Note: the PDK is modified. The flow below ran on IHP SG13G2 with a modified .lib file, in which the cells' delays, pin capacitances and power were randomly rescaled. The results are therefore not those of the original IHP SG13G2. The other PDK files (.lef, .gds, wire RC) are unchanged.

<file path="config.mk">
export PLATFORM = ihp-sg13g2
export DESIGN_NAME = elevator_scan_ctrl_flat
export DESIGN_NICKNAME = d
export VERILOG_FILES = /design/src/rtl/elevator_scan_ctrl_if.sv /design/src/rtl/elevator_scan_ctrl.sv /design/src/flat_wrapper.sv
export SDC_FILE = /design/constraint.sdc
export NUM_CORES = 1
export LEC_CHECK = 0
export ABC_CLOCK_PERIOD_IN_PS = 3000
export BUFFER_PORTS_ARGS = -buffer_cell sg13g2_buf_2
export CAP_MARGIN = 20
export CORE_ASPECT_RATIO = 1.25
export CORE_MARGIN = 17
export CORE_UTILIZATION = 40
export CTS_CLUSTER_SIZE = 6
export DETAILED_ROUTE_END_ITERATION = 10
export HOLD_SLACK_MARGIN = 0.02
export LIB_FILES = /design/modified/sg13g2_stdcell_typ_1p20V_25C.lib
export MAX_ROUTING_LAYER = Metal4
export PLACE_DENSITY = 0.7
export RECOVER_POWER = 100
export SLEW_MARGIN = 0
export SYNTH_ARGS = -nofsm -noshare
export SYNTH_HDL_FRONTEND = slang
export SYNTH_SLANG_ARGS = --single-unit
</file>
<file path="constraint.sdc">
create_clock -name clk -period 3 [get_ports clk]
set_input_delay 0.6 -clock clk [delete_from_list [all_inputs] [get_ports clk]]
set_output_delay 0.6 -clock clk [all_outputs]
set_load 0.01 [all_outputs]
</file>
<file path="src/rtl/elevator_scan_ctrl_if.sv">
// ---------------------------------------------------------------------------
// elevator_scan_ctrl_if
// Purpose : Bundles the panel-side request inputs and the car status outputs
//           of the SCAN elevator controller into one interface.
// Signals : buttons       - per-floor request pulses/levels (panel -> ctrl)
//           door_hold     - keep door open while high      (panel -> ctrl)
//           current_floor - floor the car is at or last passed
//           door_open     - door open
//           moving        - car travelling between floors
//           direction     - 1 = up, 0 = down
//           reqs          - pending (unserved) requests
//           idle          - controller idle with nothing pending
// Modports: master = panel / display side, slave = controller.
// ---------------------------------------------------------------------------
interface elevator_scan_ctrl_if #(
  parameter int NUM_FLOORS = 5
);
  localparam int FLOOR_W = (NUM_FLOORS > 1) ? $clog2(NUM_FLOORS) : 1;

  logic [NUM_FLOORS-1:0] buttons;
  logic                  door_hold;
  logic [FLOOR_W-1:0]    current_floor;
  logic                  door_open;
  logic                  moving;
  logic                  direction;
  logic [NUM_FLOORS-1:0] reqs;
  logic                  idle;

  modport master (
    output buttons, door_hold,
    input  current_floor, door_open, moving, direction, reqs, idle
  );

  modport slave (
    input  buttons, door_hold,
    output current_floor, door_open, moving, direction, reqs, idle
  );
endinterface

</file>
<file path="src/rtl/elevator_scan_ctrl.sv">
// ---------------------------------------------------------------------------
// elevator_scan_ctrl
// Purpose : Single-car elevator controller serving latched floor requests in
//           SCAN (collective) order. Travel time per hop and door dwell are
//           modelled with down-counters; door_hold or a re-press of the
//           current floor restarts the dwell.
// Ports   : clk   - system clock, rising edge
//           reset - synchronous, active-high
//           bus   - elevator_scan_ctrl_if.slave (requests in, status out)
// All outputs are driven straight from registers.
// ---------------------------------------------------------------------------
module elevator_scan_ctrl #(
  parameter int NUM_FLOORS    = 5,
  parameter int DOOR_CYCLES   = 3,
  parameter int TRAVEL_CYCLES = 2
) (
  input logic                    clk,
  input logic                    reset,
  elevator_scan_ctrl_if.slave    bus
);

  localparam int FLOOR_W = (NUM_FLOORS > 1) ? $clog2(NUM_FLOORS) : 1;
  localparam int MAX_CYC = (DOOR_CYCLES > TRAVEL_CYCLES) ? DOOR_CYCLES : TRAVEL_CYCLES;
  localparam int CNT_W   = (MAX_CYC > 1) ? $clog2(MAX_CYC + 1) : 1;

  localparam logic [CNT_W-1:0] DWELL_RELOAD  = CNT_W'(DOOR_CYCLES - 1);
  localparam logic [CNT_W-1:0] TRAVEL_RELOAD = CNT_W'(TRAVEL_CYCLES - 1);

  typedef enum logic [1:0] {
    S_IDLE      = 2'd0,
    S_MOVING    = 2'd1,
    S_DOOR_OPEN = 2'd2
  } state_t;

  state_t                r_state;
  logic [FLOOR_W-1:0]    r_floor;
  logic                  r_dir;
  logic                  r_door;
  logic                  r_moving;
  logic                  r_idle;
  logic [NUM_FLOORS-1:0] r_reqs;
  logic [CNT_W-1:0]      r_dwell;
  logic [CNT_W-1:0]      r_travel;

  // Per-floor position masks relative to the car, built without variable
  // part-selects so they stay legal at the top and bottom floors.
  logic [NUM_FLOORS-1:0] w_here;
  logic [NUM_FLOORS-1:0] w_above_mask;
  logic [NUM_FLOORS-1:0] w_below_mask;

  genvar gi;
  generate
    for (gi = 0; gi < NUM_FLOORS; gi++) begin : g_pos
      assign w_here[gi]       = (r_floor == FLOOR_W'(gi));
      assign w_above_mask[gi] = (FLOOR_W'(gi) > r_floor);
      assign w_below_mask[gi] = (FLOOR_W'(gi) < r_floor);
    end
  endgenerate

  logic                  w_at_floor;
  logic                  w_btn_here;
  logic                  w_above;
  logic                  w_below;
  logic                  w_opening;
  logic [NUM_FLOORS-1:0] w_clear_mask;
  logic [NUM_FLOORS-1:0] w_reqs_next;
  logic                  w_reqs_next_empty;

  assign w_at_floor = |(r_reqs & w_here);
  assign w_btn_here = |(bus.buttons & w_here);
  assign w_above    = |(r_reqs & w_above_mask);
  assign w_below    = |(r_reqs & w_below_mask);

  // The current floor's request is dropped on the opening edge and on every
  // door-open edge, so re-presses while the door is open never stick.
  assign w_opening         = (r_state == S_IDLE) && w_at_floor;
  assign w_clear_mask      = (w_opening || (r_state == S_DOOR_OPEN)) ? w_here : '0;
  assign w_reqs_next       = (r_reqs | bus.buttons) & ~w_clear_mask;
  assign w_reqs_next_empty = (w_reqs_next == '0);

  always_ff @(posedge clk) begin
    if (reset) begin
      r_state  <= S_IDLE;
      r_floor  <= '0;
      r_dir    <= 1'b1;
      r_door   <= 1'b0;
      r_moving <= 1'b0;
      r_idle   <= 1'b1;
      r_reqs   <= '0;
      r_dwell  <= '0;
      r_travel <= '0;
    end else begin
      r_reqs <= w_reqs_next;
      r_idle <= 1'b0;
      case (r_state)
        S_IDLE: begin
          if (w_at_floor) begin
            r_state <= S_DOOR_OPEN;
            r_door  <= 1'b1;
            r_dwell <= DWELL_RELOAD;
          end else if (r_dir ? w_above : w_below) begin
            // keep sweeping in the current direction
            r_state  <= S_MOVING;
            r_moving <= 1'b1;
            r_travel <= TRAVEL_RELOAD;
          end else if (r_dir ? w_below : w_above) begin
            // nothing left ahead: reverse the sweep
            r_dir    <= ~r_dir;
            r_state  <= S_MOVING;
            r_moving <= 1'b1;
            r_travel <= TRAVEL_RELOAD;
          end else begin
            r_idle <= w_reqs_next_empty;
          end
        end

        S_MOVING: begin
          if (r_travel == '0) begin
            r_floor  <= r_dir ? (r_floor + FLOOR_W'(1)) : (r_floor - FLOOR_W'(1));
            r_moving <= 1'b0;
            r_state  <= S_IDLE;
            r_idle   <= w_reqs_next_empty;
          end else begin
            r_travel <= r_travel - CNT_W'(1);
          end
        end

        S_DOOR_OPEN: begin
          if (bus.door_hold || w_btn_here) begin
            r_dwell <= DWELL_RELOAD;
          end else if (r_dwell == '0) begin
            r_door  <= 1'b0;
            r_state <= S_IDLE;
            r_idle  <= w_reqs_next_empty;
          end else begin
            r_dwell <= r_dwell - CNT_W'(1);
          end
        end

        default: begin
          r_state  <= S_IDLE;
          r_door   <= 1'b0;
          r_moving <= 1'b0;
        end
      endcase
    end
  end

  assign bus.current_floor = r_floor;
  assign bus.door_open     = r_door;
  assign bus.moving        = r_moving;
  assign bus.direction     = r_dir;
  assign bus.reqs          = r_reqs;
  assign bus.idle          = r_idle;

endmodule

</file>
<file path="src/flat_wrapper.sv">
// flat-port wrapper written by rule: the top's interface ports become plain ports
module elevator_scan_ctrl_flat 
#(
  parameter int NUM_FLOORS    = 5,
  parameter int DOOR_CYCLES   = 3,
  parameter int TRAVEL_CYCLES = 2
)
  (clk, reset, bus_buttons, bus_door_hold, bus_current_floor, bus_door_open, bus_moving, bus_direction, bus_reqs, bus_idle);
  elevator_scan_ctrl_if #(.NUM_FLOORS(NUM_FLOORS)) bus_i ();
  input logic clk;
  input logic reset;
  input wire logic [$bits(bus_i.buttons)-1:0] bus_buttons;
  input wire logic [$bits(bus_i.door_hold)-1:0] bus_door_hold;
  output wire logic [$bits(bus_i.current_floor)-1:0] bus_current_floor;
  output wire logic [$bits(bus_i.door_open)-1:0] bus_door_open;
  output wire logic [$bits(bus_i.moving)-1:0] bus_moving;
  output wire logic [$bits(bus_i.direction)-1:0] bus_direction;
  output wire logic [$bits(bus_i.reqs)-1:0] bus_reqs;
  output wire logic [$bits(bus_i.idle)-1:0] bus_idle;
  assign bus_i.buttons = bus_buttons;
  assign bus_i.door_hold = bus_door_hold;
  assign bus_current_floor = bus_i.current_floor;
  assign bus_door_open = bus_i.door_open;
  assign bus_moving = bus_i.moving;
  assign bus_direction = bus_i.direction;
  assign bus_reqs = bus_i.reqs;
  assign bus_idle = bus_i.idle;
  elevator_scan_ctrl #(.NUM_FLOORS(NUM_FLOORS), .DOOR_CYCLES(DOOR_CYCLES), .TRAVEL_CYCLES(TRAVEL_CYCLES)) u_core (.clk(clk), .reset(reset), .bus(bus_i));
endmodule
</file>
<file path="ihp-sg13g2_excerpts/config.mk">
# Excerpt of ihp-sg13g2/config.mk
# The design's config.mk overrides what is set with ?=.
export DONT_USE_CELLS += \
sg13g2_lgcp_1 \
sg13g2_sighold \
sg13g2_slgcp_1 \
sg13g2_dfrbp_2
export CORE_MARGIN ?= 17.5
export PLACE_DENSITY ?= 0.65
export MIN_ROUTING_LAYER    ?= Metal2
export MAX_ROUTING_LAYER    ?= Metal5
</file>
<file path="ihp-sg13g2_excerpts/tech.lef">
# Excerpt of ihp-sg13g2/lef/sg13g2_tech.lef
LAYER Metal2
  TYPE ROUTING ;
  DIRECTION VERTICAL ;
  PITCH 0.48 ;
  WIDTH 0.20 ;
END Metal2
LAYER Metal3
  TYPE ROUTING ;
  DIRECTION HORIZONTAL ;
  PITCH 0.42 ;
  WIDTH 0.20 ;
END Metal3
LAYER Metal4
  TYPE ROUTING ;
  DIRECTION VERTICAL ;
  PITCH 0.48 ;
  WIDTH 0.20 ;
END Metal4
LAYER Metal5
  TYPE ROUTING ;
  DIRECTION HORIZONTAL ;
  PITCH 0.42 ;
  WIDTH 0.20 ;
END Metal5
# Excerpt of ihp-sg13g2/lef/sg13g2_stdcell.lef
SITE CoreSite
  CLASS CORE ;
  SIZE 0.48 BY 3.78 ;
END CoreSite
</file>
<file path="ihp-sg13g2_excerpts/setRC.tcl">
# Excerpt of ihp-sg13g2/setRC.tcl
# kohm/um and pF/um, for estimates until the routed wires are extracted.
set_layer_rc -layer Metal2 -resistance 2.53519E-03 -capacitance 1.69121E-04
set_layer_rc -layer Metal3 -resistance 1.54329E-03 -capacitance 1.82832E-04
set_layer_rc -layer Metal4 -resistance 6.31424E-04 -capacitance 1.66454E-04
set_layer_rc -layer Metal5 -resistance 6.84051E-04 -capacitance 8.57431E-05
set_wire_rc -signal -resistance 2.07259E-03 -capacitance 1.73072E-04
set_wire_rc -clock -resistance 2.48603E-03 -capacitance 1.44812E-04
</file>
<file path="ihp-sg13g2_excerpts/modified/cells.lib">
/* Modified .lib (not the original IHP SG13G2 values) */
/* Excerpt of the modified library that the flow read. Cells: for some kinds of gate, the type with
   the most total area after synthesis of run 1. It also covers part of the worst setup path after
   layout of run 1. Delay tables are given for some arcs of that path, cut to the rows and columns
   near its slews and loads. Of an arc's conditions, only those that set its delay on the path are
   kept. Further tables are examples, with their first few index points only. Other cells,
   attributes and tables are omitted. */
/* /design/modified/sg13g2_stdcell_typ_1p20V_25C.lib (modified) */
library (sg13g2_stdcell_typ_1p20V_25C) {
  delay_model : table_lookup;
  capacitive_load_unit (1,pf);
  leakage_power_unit : "1pW";
  time_unit : "1ns";
  voltage_unit : "1V";
  input_threshold_pct_fall : 50;
  input_threshold_pct_rise : 50;
  nom_voltage : 1.2;
  output_threshold_pct_fall : 50;
  output_threshold_pct_rise : 50;
  slew_lower_threshold_pct_fall : 20;
  slew_lower_threshold_pct_rise : 20;
  slew_upper_threshold_pct_fall : 80;
  slew_upper_threshold_pct_rise : 80;
  power_lut_template (POWER_7x7ds1) {
    variable_1 : input_transition_time;
    variable_2 : total_output_net_capacitance;
  }
  lu_table_template (TIMING_DELAY_7x7ds1) {
    variable_1 : input_net_transition;
    variable_2 : total_output_net_capacitance;
  }
  power_lut_template (passive_POWER_7x1ds1) {
    variable_1 : input_transition_time;
  }
  cell (sg13g2_a221oi_1) {
    area : 14.5152;
    cell_leakage_power : 198.899;
    pin (Y) {
      direction : "output";
      function : "!((A1*A2)+(B1*B2)+C1)";
      timing () {
        related_pin : "B1";
        timing_sense : negative_unate;
        timing_type : combinational;
        when : "(A1 * !A2 * B2 * !C1)";
        cell_fall (TIMING_DELAY_7x7ds1) {
          index_1 ("0.174, 0.3294, 0.6408");
          index_2 ("0.001, 0.0234");
          values ( \
            "0.0895251, 0.202602", \
            "0.115249, 0.257348", \
            "0.150912, 0.339573" \
          );
        }
      }
      internal_power () {
        related_pin : "C1";
        rise_power (POWER_7x7ds1) {
          index_1 ("0.0186, 0.0966, 0.174");
          index_2 ("0.001, 0.0234, 0.039");
          values ( \
            "0.00292143, 0.00316638, 0.00316719", \
            "0.00280911, 0.00297904, 0.00300615", \
            "0.00291463, 0.00298292, 0.0029595" \
          );
        }
      }
    }
    pin (A1) {
      direction : "input";
      capacitance : 0.00367852;
    }
    pin (A2) {
      direction : "input";
      capacitance : 0.00372306;
    }
    pin (B1) {
      direction : "input";
      capacitance : 0.00362642;
    }
    pin (B2) {
      direction : "input";
      capacitance : 0.00374553;
    }
    pin (C1) {
      direction : "input";
      capacitance : 0.00354132;
    }
  }
  cell (sg13g2_and2_1) {
    area : 9.072;
    cell_leakage_power : 189.902;
    pin (X) {
      direction : "output";
      function : "(A*B)";
      timing () {
        related_pin : "A";
        timing_sense : positive_unate;
        timing_type : combinational;
        cell_rise (TIMING_DELAY_7x7ds1) {
          index_1 ("0.0186, 0.0966, 0.174");
          index_2 ("0.001, 0.0234, 0.039");
          values ( \
            "0.0961314, 0.195869, 0.259238", \
            "0.142806, 0.243955, 0.307214", \
            "0.173436, 0.275783, 0.33937" \
          );
        }
      }
    }
    pin (A) {
      direction : "input";
      capacitance : 0.00223745;
    }
    pin (B) {
      direction : "input";
      capacitance : 0.00223179;
    }
  }
  cell (sg13g2_buf_1) {
    area : 7.2576;
    cell_leakage_power : 155.547;
    pin (X) {
      direction : "output";
      function : "A";
      timing () {
        related_pin : "A";
        timing_sense : positive_unate;
        timing_type : combinational;
        cell_rise (TIMING_DELAY_7x7ds1) {
          index_1 ("0.0186, 0.0966, 0.174");
          index_2 ("0.001, 0.0234, 0.039");
          values ( \
            "0.0511919, 0.118774, 0.163658", \
            "0.0854635, 0.153705, 0.198661", \
            "0.106902, 0.175902, 0.220773" \
          );
        }
      }
    }
    pin (A) {
      direction : "input";
      capacitance : 0.00228602;
    }
  }
  cell (sg13g2_dfrbpq_1) {
    area : 48.9888;
    cell_leakage_power : 449.254;
    pin (Q) {
      direction : "output";
      function : "IQ";
      timing () {
        related_pin : "CLK";
        timing_sense : non_unate;
        timing_type : rising_edge;
        cell_rise (TIMING_DELAY_7x7ds1) {
          index_1 ("0.0186, 0.0966");
          index_2 ("0.001, 0.0234");
          values ( \
            "0.157875, 0.223772", \
            "0.195822, 0.262299" \
          );
        }
      }
    }
    pin (CLK) {
      direction : "input";
      capacitance : 0.00276968;
      internal_power () {
        rise_power (passive_POWER_7x1ds1) {
          index_1 ("0.0186, 0.0966");
          values ( \
            "0.00994212, 0.00959445" \
          );
        }
      }
    }
    pin (D) {
      direction : "input";
      capacitance : 0.00141962;
    }
    pin (RESET_B) {
      direction : "input";
      capacitance : 0.00508666;
    }
    ff (IQ,IQN) {
      clear : "RESET_B'";
      clocked_on : "CLK";
      next_state : "D";
    }
  }
  cell (sg13g2_inv_1) {
    area : 5.4432;
    cell_leakage_power : 80.6441;
    pin (Y) {
      direction : "output";
      function : "!(A)";
      timing () {
        related_pin : "A";
        timing_sense : negative_unate;
        timing_type : combinational;
        cell_rise (TIMING_DELAY_7x7ds1) {
          index_1 ("0.0186, 0.0966, 0.174");
          index_2 ("0.001, 0.0234");
          values ( \
            "0.0246776, 0.101876", \
            "0.0478001, 0.152855", \
            "0.0593512, 0.193236" \
          );
        }
      }
    }
    pin (A) {
      direction : "input";
      capacitance : 0.00318287;
    }
  }
  cell (sg13g2_mux2_1) {
    area : 18.144;
    cell_leakage_power : 312.851;
    pin (X) {
      direction : "output";
      function : "(!S*A0)+(S*A1)";
      timing () {
        related_pin : "A0";
        timing_sense : positive_unate;
        timing_type : combinational;
        cell_fall (TIMING_DELAY_7x7ds1) {
          index_1 ("0.0186, 0.0966, 0.174");
          index_2 ("0.001, 0.0234");
          values ( \
            "0.135088, 0.238546", \
            "0.179008, 0.283983", \
            "0.212282, 0.320409" \
          );
        }
      }
      timing () {
        related_pin : "S";
        timing_sense : negative_unate;
        timing_type : combinational;
        when : "(A0 * !A1)";
        cell_fall (TIMING_DELAY_7x7ds1) {
          index_1 ("0.0186, 0.0966, 0.174");
          index_2 ("0.001, 0.0234, 0.039");
          values ( \
            "0.192664, 0.284511, 0.334727", \
            "0.239069, 0.330816, 0.381202", \
            "0.26864, 0.360223, 0.410816" \
          );
        }
      }
    }
    pin (A0) {
      direction : "input";
      capacitance : 0.00230786;
    }
    pin (A1) {
      direction : "input";
      capacitance : 0.00239423;
    }
    pin (S) {
      direction : "input";
      capacitance : 0.00419176;
    }
  }
  cell (sg13g2_nand2b_1) {
    area : 9.072;
    cell_leakage_power : 131.19;
    pin (Y) {
      direction : "output";
      function : "!(!A_N*B)";
      timing () {
        related_pin : "A_N";
        timing_sense : positive_unate;
        timing_type : combinational;
        cell_rise (TIMING_DELAY_7x7ds1) {
          index_1 ("0.0186, 0.0966");
          index_2 ("0.001, 0.0234, 0.039");
          values ( \
            "0.0406301, 0.0916991, 0.125646", \
            "0.0666441, 0.118158, 0.152251" \
          );
        }
      }
    }
    pin (A_N) {
      direction : "input";
      capacitance : 0.00186101;
    }
    pin (B) {
      direction : "input";
      capacitance : 0.00251106;
    }
  }
  cell (sg13g2_nor2_1) {
    area : 7.2576;
    cell_leakage_power : 74.6312;
    pin (Y) {
      direction : "output";
      function : "!(A+B)";
      timing () {
        related_pin : "A";
        timing_sense : negative_unate;
        timing_type : combinational;
        cell_rise (TIMING_DELAY_7x7ds1) {
          index_1 ("0.0186, 0.0966");
          index_2 ("0.001, 0.0234, 0.039");
          values ( \
            "0.0356557, 0.146979, 0.223292", \
            "0.055769, 0.173434, 0.250003" \
          );
        }
      }
      internal_power () {
        related_pin : "B";
        rise_power (POWER_7x7ds1) {
          index_1 ("0.0186, 0.0966");
          index_2 ("0.001, 0.0234");
          values ( \
            "0.00173909, 0.00206437", \
            "0.00167415, 0.00186717" \
          );
        }
      }
    }
    pin (A) {
      direction : "input";
      capacitance : 0.00307109;
    }
    pin (B) {
      direction : "input";
      capacitance : 0.00294825;
    }
  }
  cell (sg13g2_o21ai_1) {
    area : 9.072;
    cell_leakage_power : 141.837;
    pin (Y) {
      direction : "output";
      function : "!((A1+A2)*B1)";
      timing () {
        related_pin : "A2";
        timing_sense : negative_unate;
        timing_type : combinational;
        cell_rise (TIMING_DELAY_7x7ds1) {
          index_1 ("0.0966, 0.174");
          index_2 ("0.001, 0.0234, 0.039");
          values ( \
            "0.0852605, 0.244432, 0.348925", \
            "0.105286, 0.278191, 0.383108" \
          );
        }
      }
    }
    pin (A1) {
      direction : "input";
      capacitance : 0.00418072;
    }
    pin (A2) {
      direction : "input";
      capacitance : 0.00414234;
    }
    pin (B1) {
      direction : "input";
      capacitance : 0.00397994;
    }
  }
  cell (sg13g2_or2_1) {
    area : 9.072;
    cell_leakage_power : 103.406;
    pin (X) {
      direction : "output";
      function : "(A+B)";
      timing () {
        related_pin : "A";
        timing_sense : positive_unate;
        timing_type : combinational;
        cell_rise (TIMING_DELAY_7x7ds1) {
          index_1 ("0.0186, 0.0966");
          index_2 ("0.001, 0.0234");
          values ( \
            "0.0620034, 0.134575", \
            "0.102883, 0.176031" \
          );
        }
      }
    }
    pin (A) {
      direction : "input";
      capacitance : 0.00244406;
    }
    pin (B) {
      direction : "input";
      capacitance : 0.00227415;
    }
  }
  cell (sg13g2_tiehi) {
    area : 7.2576;
    cell_leakage_power : 57.4854;
    pin (L_HI) {
      direction : "output";
      function : "1";
    }
  }
  cell (sg13g2_xnor2_1) {
    area : 14.5152;
    cell_leakage_power : 251.249;
    pin (Y) {
      direction : "output";
      function : "!(A^B)";
      timing () {
        related_pin : "A";
        timing_sense : non_unate;
        timing_type : combinational;
        cell_rise (TIMING_DELAY_7x7ds1) {
          index_1 ("0.0186, 0.0966");
          index_2 ("0.001, 0.0234");
          values ( \
            "0.0750666, 0.257253", \
            "0.113074, 0.301645" \
          );
        }
      }
    }
    pin (A) {
      direction : "input";
      capacitance : 0.00618397;
    }
    pin (B) {
      direction : "input";
      capacitance : 0.00559714;
    }
  }
}
</file>
Results with the modified .lib:
Word level (Yosys, flattened, before mapping):

Index checks and enable logic that the tools add are counted.

* output and inout port bits: 12
* memory bits (read-only): 0
* input port bits: 8
* RAM bits: 0
* flip-flop bits (word level): 18
* memories: 0
* bits in latches: 0
* logic and storage cells: 104

* bitwise operators: 12
* multiply operators: 0
* magnitude comparators: 9
* shifts and indexed selects: 0
* eq/ne operators: 15
* reduce and logical (&&, ||, !) cells: 21
* $add $sub $neg: 4
* div/mod/pow operators: 0
* muxes and demuxes: 34

Operator list (count)
* 5-bit bitwise AND: 5
* 2-bit two-way mux: 11
* 4-bit AND reduction: 5
* 5-bit OR reduction: 4
* 1-bit two-way mux: 15
* 1-bit one-hot mux with 3 select lines: 3
* 2-bit inequality test, second input constant: 4
* 2-bit one-hot mux with 2 select lines: 2
* 3-bit by 2-bit equality test with 1-bit output, second input constant: 2
* 2-bit by 3-bit greater-than comparator with 1-bit output, first input constant: 2
* 2-bit logical NOT: 3
* 1-bit by 3-bit less-than comparator with 1-bit output, first input constant: 2
* 2-bit by 3-bit less-than comparator with 1-bit output, first input constant: 2
* 3-bit inequality test, second input constant: 2
* 2-bit one-hot mux with 3 select lines: 1
* 5-bit logical NOT: 1
* 5-bit two-way mux: 1
* 1-bit NOT: 5
* 5-bit NOT: 1
* 5-bit OR: 1
* 2-bit by 1-bit inequality test with 1-bit output, second input constant: 2
* 4-bit by 3-bit inequality test with 1-bit output, second input constant: 1
* 2-bit nonzero test: 2
* 2-bit by 1-bit subtractor with 2-bit output, second input constant: 2
* 15 further kinds: 16

Longest topological paths before layout:

Gate-level depths: netlist of run 1.

* depth after elaboration: 13
* gate-level depth with buffers: 7
* gate-level depth less buffers: 5

Least setup slack after synthesis of run 1:

OpenSTA, ideal clock, no wires.

* path kind: input to register
* start point: input bus_buttons[0]
* end point: register u_core.r_idle, in the netlist u_core.bus.idle
* arrival: 1.290 ns
* setup time: 0.130 ns
* buffers on the path: 0
* setup slack: 1.580 ns
* required time: 2.870 ns
* stages: 5
* cell sequence: mux2_1 -> mux2_1 -> a221oi_1 -> a221oi_1 -> o21ai_1

* cells in the longest elaborated chain, start to end: 7
* elaborated cells between the ends (all ways): 13
* those cells by class: 7 x mux; 3 x bitwise; 3 x reduce/logical

RTL lines
* start, declared: RTL line flat_wrapper.sv:12 `input wire logic [$bits(bus_i.buttons)-1:0] bus_buttons;`
* 5-bit OR: RTL line elevator_scan_ctrl.sv:78 `assign w_reqs_next = (r_reqs | bus.buttons) & ~w_clear_mask;`
* 5-bit bitwise AND: RTL line elevator_scan_ctrl.sv:78
* 5-bit logical NOT: RTL line elevator_scan_ctrl.sv:79 `assign w_reqs_next_empty = (w_reqs_next == '0);`
* 1-bit two-way mux: RTL line elevator_scan_ctrl.sv:106 `end else if (r_dir ? w_below : w_above) begin`
* 1-bit two-way mux: RTL line elevator_scan_ctrl.sv:101 `end else if (r_dir ? w_above : w_below) begin`
* 1-bit two-way mux: RTL line elevator_scan_ctrl.sv:97 `if (w_at_floor) begin`
* 1-bit one-hot mux with 3 select lines (*): RTL line elevator_scan_ctrl.sv:95 `case (r_state)`
* end signal, assigned: RTL line elevator_scan_ctrl.sv:113 `r_idle <= w_reqs_next_empty;`
* end signal, assigned: RTL line elevator_scan_ctrl.sv:122 `r_idle <= w_reqs_next_empty;`
* end signal, assigned: RTL line elevator_scan_ctrl.sv:134 `r_idle <= w_reqs_next_empty;`
* end, declared: RTL line elevator_scan_ctrl.sv:40 `logic r_idle;`

Mark *: on every way between the ends. The rest lies on a longest branch, timed or not.
A chain may end at the register's enable or synchronous reset.

Worst setup path in the final report of run 1:

* start point: register u_core.r_floor[1], in the netlist u_core.bus.current_floor[1]
* end point: register u_core.r_idle, in the netlist u_core.bus.idle

* cells in the longest elaborated chain, start to end: 13
* elaborated cells between the ends (all ways): 38
* those cells by class: 9 x order compare; 4 x eq/ne; 10 x mux; 6 x bitwise; 9 x reduce/logical

RTL lines
* start, declared: RTL line elevator_scan_ctrl.sv:36 `logic [FLOOR_W-1:0] r_floor;`
* start signal, assigned: RTL line elevator_scan_ctrl.sv:119 `r_floor <= r_dir ? (r_floor + FLOOR_W'(1)) : (r_floor - FLOOR_W'(1));`
* 3-bit by 1-bit equality test with 1-bit output (tied with other cells): RTL line elevator_scan_ctrl.sv:54 `assign w_here[gi] = (r_floor == FLOOR_W'(gi));`
* 5-bit bitwise AND: RTL line elevator_scan_ctrl.sv:69 `assign w_at_floor = |(r_reqs & w_here);`
* 5-bit OR reduction: RTL line elevator_scan_ctrl.sv:69
* 1-bit logical AND: RTL line elevator_scan_ctrl.sv:76 `assign w_opening = (r_state == S_IDLE) && w_at_floor;`
* 1-bit logical OR: RTL line elevator_scan_ctrl.sv:77 `assign w_clear_mask = (w_opening || (r_state == S_DOOR_OPEN)) ? w_here : '0;`
* 5-bit two-way mux: RTL line elevator_scan_ctrl.sv:77
* 5-bit NOT: RTL line elevator_scan_ctrl.sv:78
* 5-bit bitwise AND: RTL line elevator_scan_ctrl.sv:78
* 5-bit logical NOT: RTL line elevator_scan_ctrl.sv:79
* 1-bit two-way mux: RTL line elevator_scan_ctrl.sv:106
* 1-bit two-way mux: RTL line elevator_scan_ctrl.sv:101
* 1-bit two-way mux: RTL line elevator_scan_ctrl.sv:97
* 1-bit one-hot mux with 3 select lines (*): RTL line elevator_scan_ctrl.sv:95

Marks and branches as above.

The excerpt's cells in the synthesized netlist of run 1:

Instances and area
* dfrbpq_1: count 18, area 881.8 sq um
* a221oi_1: count 9, area 130.6 sq um
* nor2_1: count 17, area 123.4 sq um
* mux2_1: count 5, area 90.7 sq um
* o21ai_1: count 9, area 81.6 sq um
* inv_1: count 10, area 54.4 sq um
* nand2b_1: count 6, area 54.4 sq um
* or2_1: count 5, area 45.4 sq um
* xnor2_1: count 3, area 43.5 sq um
* buf_1: count 5, area 36.3 sq um
* and2_1: count 2, area 18.1 sq um
* tiehi: count 1, area 7.3 sq um
* other types (13): count 55, area 560.5 sq um
* total: count 145, area 2128.1 sq um

Cell delays on the worst setup path of the routed design of run 1:

Extracted parasitics: loads include the wires, and delays are computed at the effective capacitance, not at the whole load.

* path kind: register to register
* clock arrival at the launching flip-flop: 0.1934 ns

Arcs
* dfrbpq_1: timing arc CLK -> Q, edges rise -> rise, wire delay to the input 0.0000 ns, slew at the input 0.0442 ns, fanout 2, output load 0.0102 pF, cell delay 0.1975 ns, output arrival 0.3909 ns
* buf_1: timing arc A -> X, edges rise -> rise, wire delay to the input 0.0001 ns, slew at the input 0.0515 ns, fanout 8, output load 0.0346 pF, cell delay 0.1654 ns, output arrival 0.5564 ns
* buf_1: timing arc A -> X, edges rise -> rise, wire delay to the input 0.0005 ns, slew at the input 0.1509 ns, fanout 5, output load 0.0221 pF, cell delay 0.1650 ns, output arrival 0.7219 ns
* buf_1: timing arc A -> X, edges rise -> rise, wire delay to the input 0.0002 ns, slew at the input 0.1010 ns, fanout 5, output load 0.0209 pF, cell delay 0.1473 ns, output arrival 0.8694 ns
* mux2_1: timing arc S -> X, edges rise -> fall, wire delay to the input 0.0002 ns, slew at the input 0.0958 ns, fanout 1, output load 0.0042 pF, cell delay 0.2519 ns, output arrival 1.1214 ns
* mux2_1: timing arc A0 -> X, edges fall -> fall, wire delay to the input 0.0000 ns, slew at the input 0.0530 ns, fanout 2, output load 0.0096 pF, cell delay 0.1942 ns, output arrival 1.3157 ns
* a221oi_1: timing arc B1 -> Y, edges fall -> rise, wire delay to the input 0.0001 ns, slew at the input 0.0731 ns, fanout 3, output load 0.0168 pF, cell delay 0.2369 ns, output arrival 1.5527 ns
* a221oi_1: timing arc B1 -> Y, edges rise -> fall, wire delay to the input 0.0001 ns, slew at the input 0.2475 ns, fanout 1, output load 0.0066 pF, cell delay 0.1335 ns, output arrival 1.6863 ns
* o21ai_1: timing arc A2 -> Y, edges fall -> rise, wire delay to the input 0.0001 ns, slew at the input 0.1056 ns, fanout 1, output load 0.0018 pF, cell delay 0.0934 ns, output arrival 1.7798 ns

* arrival: 1.7798 ns
* required time: 3.0680 ns
* setup slack: 1.2882 ns

Results with the modified .lib:
==> results of run 1 <==
==> worst min-delay path: stages (launching register included) <==
cell and delay [ns]:
dfrbpq_1 0.18, nand2_1 0.03, a21oi_1 0.05
==> layer usage <==
metal	wire length (µm)	vias to the layer above
Metal1	-	591
Metal2	2265	474
Metal3	1544	33
Metal4	177	0
Metal5	0	-
==> where the power goes <==
group          internal (mW)  switching, mW
clock                 0.0471         0.0541
sequential             0.357         0.0387
combinational         0.0983          0.176
total                  0.503          0.269
==> area by class of cell <==
cell class                      count  share of cell area
Multi-Input combinational cell    109              0.4525
Sequential cell                    18              0.3576
Timing Repair Buffer               26             0.08094
Tie cell                           18             0.05298
Clock buffer                        5             0.02943
Inverter                           10             0.02208
Clock inverter                      2            0.004415
==> logic make-up (layout without fill, tap and decap cells) <==
kind of cell | after synthesis | in the layout | synth area share
compound gates | 44 | 44 | 0.2267
buf+inv | 17 | 43 | 0.05798
mux | 5 | 5 | 0.04263
simple gates | 56 | 56 | 0.2276
other cells | 1 | 18 | 0.003410
xor+xnor | 4 | 4 | 0.02728
flops | 18 | 18 | 0.4144
==> synthesized netlist by cell type <==
cell	n	area, µm²
dfrbpq_1	18	881.8
nor2_1	17	123.4
a21oi_1	14	127.0
nor2b_1	11	99.79
inv_1	10	54.43
a221oi_1	9	130.6
o21ai_1	9	81.65
a21o_1	7	88.91
nand2_1	6	43.55
nand2b_1	6	54.43
a22oi_1	5	54.24
buf_1	5	36.29
mux2_1	5	90.72
or2_1	5	45.36
nand3_1	4	36.29
xnor2_1	3	43.55
and2_1	2	18.14
nand4_1	2	21.77
and3_1	1	12.70
and4_1	1	14.52
buf_2	1	9.072
buf_8	1	23.59
or4_1	1	14.52
tiehi	1	7.258
xor2_1	1	14.52
==> state kept, by name, summed over array words and instances, names as in the netlist <==
name	flops
u_core.r_dwell	2
u_core.bus.direction	1
u_core.r_travel	2
u_core.bus.moving	1
u_core.r_state	2
u_core.bus.reqs	5
u_core.bus.idle	1
u_core.bus.current_floor	3
u_core.bus.door_open	1
==> worst max-delay path by stage <==
| stage | from | to | slack, ns | cells past startpoint |
|---|---|---|---|---|
| 5_1_grt | u_core.bus.current_floor[1] | u_core.bus.idle | 1.13 | 8 |
| 3_5_place_dp | u_core.bus.current_floor[1] | u_core.bus.idle | 1.34 | 8 |
| 4_1_cts | u_core.bus.current_floor[1] | u_core.bus.idle | 1.29 | 8 |
| 3_3_place_gp | u_core.bus.current_floor[1] | u_core.bus.idle | 1.41 | 8 |
| 2_1_floorplan | bus_buttons[0] | u_core.bus.idle | 1.58 | 5 |
| 6_report | u_core.bus.current_floor[1] | u_core.bus.idle | 1.29 | 8 |
==> per-stage QoR <==
| stage | area, µm² | util |
|---|---|---|
| final | 2466 | 0.4794 |
| after CTS | 2489 | 0.4840 |
| after floorplan | 2252 | - |
| after detailed placement | 2406 | 0.4677 |
| after global routing | 2466 | 0.4794 |
| after global placement | 2406 | 0.4677 |
==> impl_metrics.tcl, run 1 <==
set metrics [dict create \
    critPathBufInv 3 \
    ys_seq_elements 18 \
    syn_avg_cell_area_um2 14.68 \
    r2r_start "u_core.bus.current_floor[1]" \
    die_w_um 99.24 \
    path_cells "buf_1, buf_1, buf_1, mux2_1, mux2_1, a221oi_1, a221oi_1, o21ai_1" \
    drc 0 \
    dp_slack_ns 1.342 \
    cp-start-kind "flop" \
    die_h_um 115.6 \
    fanout_violations 0 \
    finalSetupViolations 0 \
    peakVddDrop_v 0.003126 \
    cap_violations 0 \
    r2r_cells 8 \
    multi_input_area_um2 1116 \
    cts-resized-gates 0 \
    arrival_ns 1.78 \
    core_um2 5144 \
    cts_setup_buffers 0 \
    clock_latency_ns 0.19 \
    root_buffer "buf_4" \
    wire_per_inst_um 21.21 \
    slew_headroom 0.8383 \
    first_pass_iters 4 \
    hold_viol 0 \
    num_rows 21 \
    viasPerCell 5.840 \
    total_power_uw 771.8 \
    grtUsagemetal3 0.07536 \
    grt_pass1_wl_mm 6.732 \
    cts.path.max_buffers 2 \
    overflow 0 \
    detail-route-antenna-nets 0 \
    rrSetupSlack_ns 1.29 \
    min_to "u_core.bus.moving" \
    holdPathStages 2 \
    fin_crit_ns 1.712 \
    grt_pass1_vias 1110 \
    wl_mm 3.988 \
    worstHoldStart "u_core.bus.moving" \
    cts_buffers 5 \
    dp_hpwl_mm 3.225 \
    status "completed" \
    h-tree-depth 2 \
    grt_max_degree 9 \
    final_common_cell "buf_1" \
    fmax_mhz 584.2 \
    fin_cells 188 \
    ys_warn_count 1 \
    num_vias 1098 \
    final_nets 196 \
    worst_slack_ns 1.288 \
    antenna_cells 0 \
    syn_area_um2 2128 \
    seqCellArea_um2 881.8 \
    ys_types 25 \
    seq_area_frac_synth 0.4144 \
    timing.rr.end "u_core.bus.idle" \
    path_clk_slew_ns 0.04 \
    dieArea_um2 11470 \
    syn2layout_area_growth_pct 15.86 \
    grt.metal4_usage 0 \
    crit_path_frequent_cell "buf_1" \
    drive_gt1_frac 0.05851 \
    drt_iter0_markers 109 \
    timing.final.crit_share 0.5706 \
    crit_type "reg -> reg" \
    taps 0 \
    crit_path_end_kind "flop" \
    setup-tns-final_ns 0 \
    cts_hold_buf 0 \
    whs_ns 0.2936 \
    final_cell_mix "20 x buf_1, 18 x dfrbpq_1, 18 x tiehi" \
    syn_inst 145 \
    power_leakage_nw 173.1 \
    cp_max_fo 8 \
    hold_class "reg -> reg" \
    grtUsageTotal 0.07214 \
    power_density_nw_per_um2 313.0 \
    gr-usage-metal2 0.1403 \
    cp_top_family "buffers and inverters" \
    io_pins 20 \
    start_util 0.4138 \
    worst_slew_pin_slew_ns 0.4055 \
    finalClockSkew_ns 0.007999 \
    placed_cells 181 \
    rsz0062_at_grt "false" \
    crit_required_ns 3.07 \
    cts.sinks 18 \
    filler_cell_count 335 \
    cpMaxStageDelayCell "mux2_1" \
    max_stage_delay_ns 0.25 \
    numPortBuffers 19 \
    slew_violations 0 \
    antenna_found_initial 0 \
    place_congestion 0.5901 \
    cts_tree "built" \
    gr-max-usage-layer "Metal2" \
]
(Power assumes the default switching activity.)
==> run 2, diff against run 1 <==
Settings changed: ABC_CLOCK_PERIOD_IN_PS 3000 to 1800.
Clock period 3 ns to 1.8 ns, I/O delays scaled along.
Results with the modified .lib:
==> run 2 against run 1 <==
  * Clock-buffer cell count unchanged
  * Via count up 3.5%
  * Clock skew rose by 0.0028 ns
  * Flip-flop and latch count did not move
  * Cell count down 0.53%
  * Core utilization is 0.11 points lower
  * Cell area is 0.22% lower
  * Non-clock buffer count is 1 lower
  * Sequential share of layout area grew 0.079 points
  * Critical endpoint unchanged
==> impl_metrics.tcl, run 2 (synthesis gave the netlist of run 1 again) <==
set metrics [dict create \
    status "completed" \
    whs_ns 0.2963 \
    grtUsagemetal3 0.07864 \
    wire_per_inst_um 21.98 \
    cap_violations 0 \
    cts_buffers 5 \
    min_to "u_core.bus.moving" \
    hold_viol 0 \
    largest_register_ffs 5 \
    num_vias 1136 \
    grt_pass1_vias 1160 \
    finalSetupViolations 0 \
    gr-max-usage-layer "Metal2" \
    cts-resized-gates 0 \
    viasPerCell 6.075 \
    rrSetupSlack_ns 0.22 \
    cp_top_family "compound AO/OA/AOI/OAI gates" \
    grtUsageTotal 0.07352 \
    worst_slew_pin_slew_ns 0.3786 \
    wl_mm 4.111 \
    antenna_found_initial 0 \
    total_power_mw 1.298 \
    final_util 0.4783 \
    crit_path_end_kind "flop" \
    grt_max_degree 9 \
    power_leakage_nw 178.5 \
    num_rows 21 \
    combPwrFrac 0.350 \
    setup-tns-final_ns 0 \
    timing.rr.end "u_core.bus.idle" \
    drc 0 \
    placed_cell_area_um2 2399 \
    hold_class "reg -> reg" \
    internal-power_uw 837.0 \
    placed_cells 180 \
    final_cell_mix "18 x buf_1, 18 x dfrbpq_1, 18 x tiehi" \
    first_pass_iters 4 \
    h-tree-depth 2 \
    antenna_cells 0 \
    numPortBuffers 19 \
    cpMaxStageDelayCell "a221oi_1" \
    rsz0062_at_grt "false" \
    overflow 0 \
    cts_setup_buffers 0 \
    worstHoldStart "u_core.bus.moving" \
    fin_crit_ns 1.580 \
    detail-route-antenna-nets 0 \
    peakVddDrop_v 0.003658 \
    dp_slack_ns 0.2606 \
    r2r_cells 5 \
    critPathBufInv 0 \
    arrival_ns 1.64 \
    dp_hpwl_mm 3.353 \
    drive_gt1_frac 0.06417 \
    crit_required_ns 1.86 \
    max_stage_delay_ns 0.36 \
    grt_pass1_wl_mm 6.818 \
    fmax_mhz 633.0 \
    drt_iter0_markers 134 \
    p_sw_uw 460.5 \
    place_congestion 0.5745 \
    r2r_start "u_core.bus.current_floor[1]" \
    cp-start-kind "flop" \
    start_util 0.4138 \
    final_nets 195 \
    timing.final.crit_share 0.8776 \
    syn2layout_area_growth_pct 15.60 \
    fin_cells 187 \
    crit_path_frequent_cell "a221oi_1" \
    slew_violations 0 \
    worst_slack_ns 0.2203 \
    cts.sinks 18 \
    filler_cell_count 315 \
    fanout_violations 0 \
    stdcell_area_um2 2460 \
    gr-usage-metal2 0.1375 \
    cts.path.max_buffers 2 \
    root_buffer "buf_4" \
    power_density_nw_per_um2 527.5 \
    finalClockSkew_ns 0.01079 \
    die_w_um 99.24 \
    die_h_um 115.6 \
    io_pins 20 \
    slew_headroom 0.8490 \
    grt.metal4_usage 0.003235 \
    cp_max_fo 8 \
    clkPwrFrac 0.137 \
    path_cells "mux2_1, a221oi_1, and3_1, a221oi_1, o21ai_1" \
    holdPathStages 2 \
    cts_tree "built" \
    core_um2 5144 \
    dieArea_um2 11470 \
    path_clk_slew_ns 0.04 \
    crit_type "reg -> reg" \
    cts_hold_buf 0 \
    clock_latency_ns 0.20 \
    seqPwrFrac 0.514 \
    p_sw_frac 0.3549 \
    taps 0 \
]
-- run 2: metal layers --
metal	up-vias	routed length, µm
Metal3	44	1670
Metal5	-	0
Metal4	0	232
Metal1	590	-
Metal2	502	2208
-- run 2: power groups by stage --
| stage | combinational (mW) | clock [mW] | sequential [mW] |
|---|---|---|---|
| floorplan | 0.351 | 0 | 0.648 |
| global placement | 0.448 | 0 | 0.666 |
| detailed placement | 0.458 | 0 | 0.673 |
| CTS | 0.460 | 0.182 | 0.667 |
| global route | 0.510 | 0.200 | 0.676 |
| finish | 0.454 | 0.177 | 0.667 |
-- run 2: layout make-up --
type                            instances  area [µm²]  share of cell area
Multi-Input combinational cell        109        1116              0.4535
Clock inverter                          2       10.89            0.004425
Timing Repair Buffer                   25       194.1             0.07891
Tie cell                               18       130.6             0.05310
Sequential cell                        18       881.8              0.3584
Clock buffer                            5       72.58             0.02950
Inverter                               10       54.43             0.02212
-- run 2: worst max path at each step --
stage	startpoint	endpoint	cells past startpoint
floorplan	u_core.bus.current_floor[1]	u_core.bus.direction	6
global placement	u_core.bus.current_floor[1]	u_core.bus.direction	5
detailed placement	u_core.bus.current_floor[1]	u_core.bus.idle	5
CTS	u_core.bus.current_floor[1]	u_core.bus.idle	5
global route	u_core.bus.current_floor[1]	u_core.bus.idle	5
finish	u_core.bus.current_floor[1]	u_core.bus.idle	5
-- run 2: worst register-to-register path: cells and delay by family, from the launching register on --
kind | cells | stage delay (ns)
and+or+nand+nor | 1 | 0.34
muxes | 1 | 0.31
DFF | 1 | 0.27
AOI/OAI and AO/OA | 3 | 0.53
==> run 3, diff against run 2 <==
Settings changed: ABC_CLOCK_PERIOD_IN_PS 1800 to 2000, CORE_ASPECT_RATIO 1.25 to 0.8.
Clock period 1.8 ns to 2 ns, I/O delays scaled along.
Results with the modified .lib:
==> run 3 against run 2 <==
  * Non-clock buffer count stayed put
  * Sequential share of layout area unchanged
  * Clock skew decreased by 0.0066 ns
  * First-iteration DRC count decreased by 66%
  * Power down 11%
  * Via count fell by 3.3%
  * Fmax grew 0.87%
  * Worst setup slack improved by 0.21 ns
==> impl_metrics.tcl, run 3 (synthesis gave the netlist of run 1 again) <==
set metrics [dict create \
    seqPwrFrac 0.517 \
    slew_headroom 0.8455 \
    holdPathStages 2 \
    crit_type "reg -> reg" \
    final_nets 195 \
    clock_latency_ns 0.20 \
    h-tree-depth 2 \
    cts_setup_buffers 0 \
    peakVddDrop_v 0.003128 \
    dieArea_um2 11470 \
    drt_iter0_markers 45 \
    overflow 0 \
    first_pass_iters 4 \
    arrival_ns 1.64 \
    worst_slew_pin_slew_ns 0.3873 \
    place_congestion 0.5580 \
    p_sw_frac 0.3492 \
    fin_crit_ns 1.566 \
    final_util 0.5015 \
    timing.final.crit_share 0.7830 \
    syn2layout_area_growth_pct 15.60 \
    io_pins 20 \
    cp-start-kind "flop" \
    cts_hold_buf 0 \
    grtUsageTotal 0.07595 \
    wire_per_inst_um 21.76 \
    wl_metal4_um 40 \
    cts.sinks 18 \
    taps 0 \
    dp_slack_ns 0.4772 \
    finalClockSkew_ns 0.004212 \
    drive_gt1_frac 0.06417 \
    drc 0 \
    antenna_found_initial 0 \
    wl_metal2_mm 2.150 \
    cp_max_fo 8 \
    cts-resized-gates 0 \
    combPwrFrac 0.350 \
    num_rows 16 \
    crit_required_ns 2.07 \
    antenna_cells 0 \
    finalSetupViolations 0 \
    num_vias 1098 \
    fmax_mhz 638.5 \
    fanout_violations 0 \
    final_cell_mix "18 x buf_1, 18 x dfrbpq_1, 18 x tiehi" \
    internal-power_uw 753.5 \
    dp_hpwl_mm 3.281 \
    whs_ns 0.3016 \
    setup-tns-final_ns 0 \
    die_h_um 99.24 \
    grt_pass1_wl_mm 6.760 \
    grt_pass1_vias 1151 \
    fin_cells 187 \
    power_density_nw_per_um2 470.7 \
    top_layer_used "Metal4" \
    grt_max_degree 9 \
    path_clk_slew_ns 0.04 \
    root_buffer "buf_4" \
    wl_mm 4.069 \
    viasPerCell 5.872 \
    crit_path_end_kind "flop" \
    detail-route-antenna-nets 0 \
    cts.path.max_buffers 2 \
    r2r_cells 5 \
    power_leakage_nw 162.0 \
    rsz0062_at_grt "false" \
    hold_viol 0 \
    cts_tree "built" \
    numPortBuffers 19 \
    placed_cells 180 \
    stdcell_area_um2 2460 \
    largest_register_ffs 5 \
    slew_violations 0 \
    hold_class "reg -> reg" \
    clkPwrFrac 0.133 \
    filler_cell_count 301 \
    cap_violations 0 \
    p_sw_uw 404.4 \
    core_um2 4906 \
    die_w_um 115.6 \
    start_util 0.4338 \
    total_power_mw 1.158 \
    placed_cell_area_um2 2399 \
    cts_buffers 5 \
    status "completed" \
    wl_metal3_mm 1.879 \
    worst_slack_ns 0.4339 \
]
==> run 3: cell counts in the layout (fill, tap and decap cells not counted) <==
Identical to the previous run, type by type.
==> run 3: area by class of cell <==
class	instances	area [µm²]	share of cell area
multi-input cells	109	1116	0.4535
flip-flops and latches	18	881.8	0.3584
repair buffers	25	194.1	0.07891
tie cells	18	130.6	0.05310
clock buffers	5	72.58	0.02950
inverters	10	54.43	0.02212
clock inverters	2	10.89	0.004425
==> run 3: final timing paths <==
path / from / to / slack, ns
setup reg to reg: u_core.bus.current_floor[1] / u_core.bus.direction / 0.43
setup / recovery: u_core.bus.current_floor[1] / u_core.bus.direction / 0.43
hold reg to reg: u_core.bus.moving / u_core.bus.moving / 0.30
hold / removal: u_core.bus.moving / u_core.bus.moving / 0.30
==> run 3: worst max-delay path: stages (launching register included) <==
cell and delay [ns]:
dfrbpq_1 0.27, mux2_1 0.31, a221oi_1 0.37, and3_1 0.33, a21oi_1 0.08, a22oi_1 0.08
==> run 3: power groups by stage <==
| stage | clock network (mW) | registers (mW) | logic (mW) |
|---|---|---|---|
| 6_report | 0.154 | 0.599 | 0.405 |
| 4_1_cts | 0.160 | 0.600 | 0.411 |
| 3_5_place_dp | 0 | 0.605 | 0.409 |
| 2_1_floorplan | 0 | 0.583 | 0.316 |
| 5_1_grt | 0.178 | 0.608 | 0.465 |
| 3_3_place_gp | 0 | 0.602 | 0.402 |
==> run 3: metal layers <==
metal,GRT usage,up-vias
Metal1,-,590
Metal2,0.1360,500
Metal4,0,0
Metal3,0.08701,8
Metal5,-,-
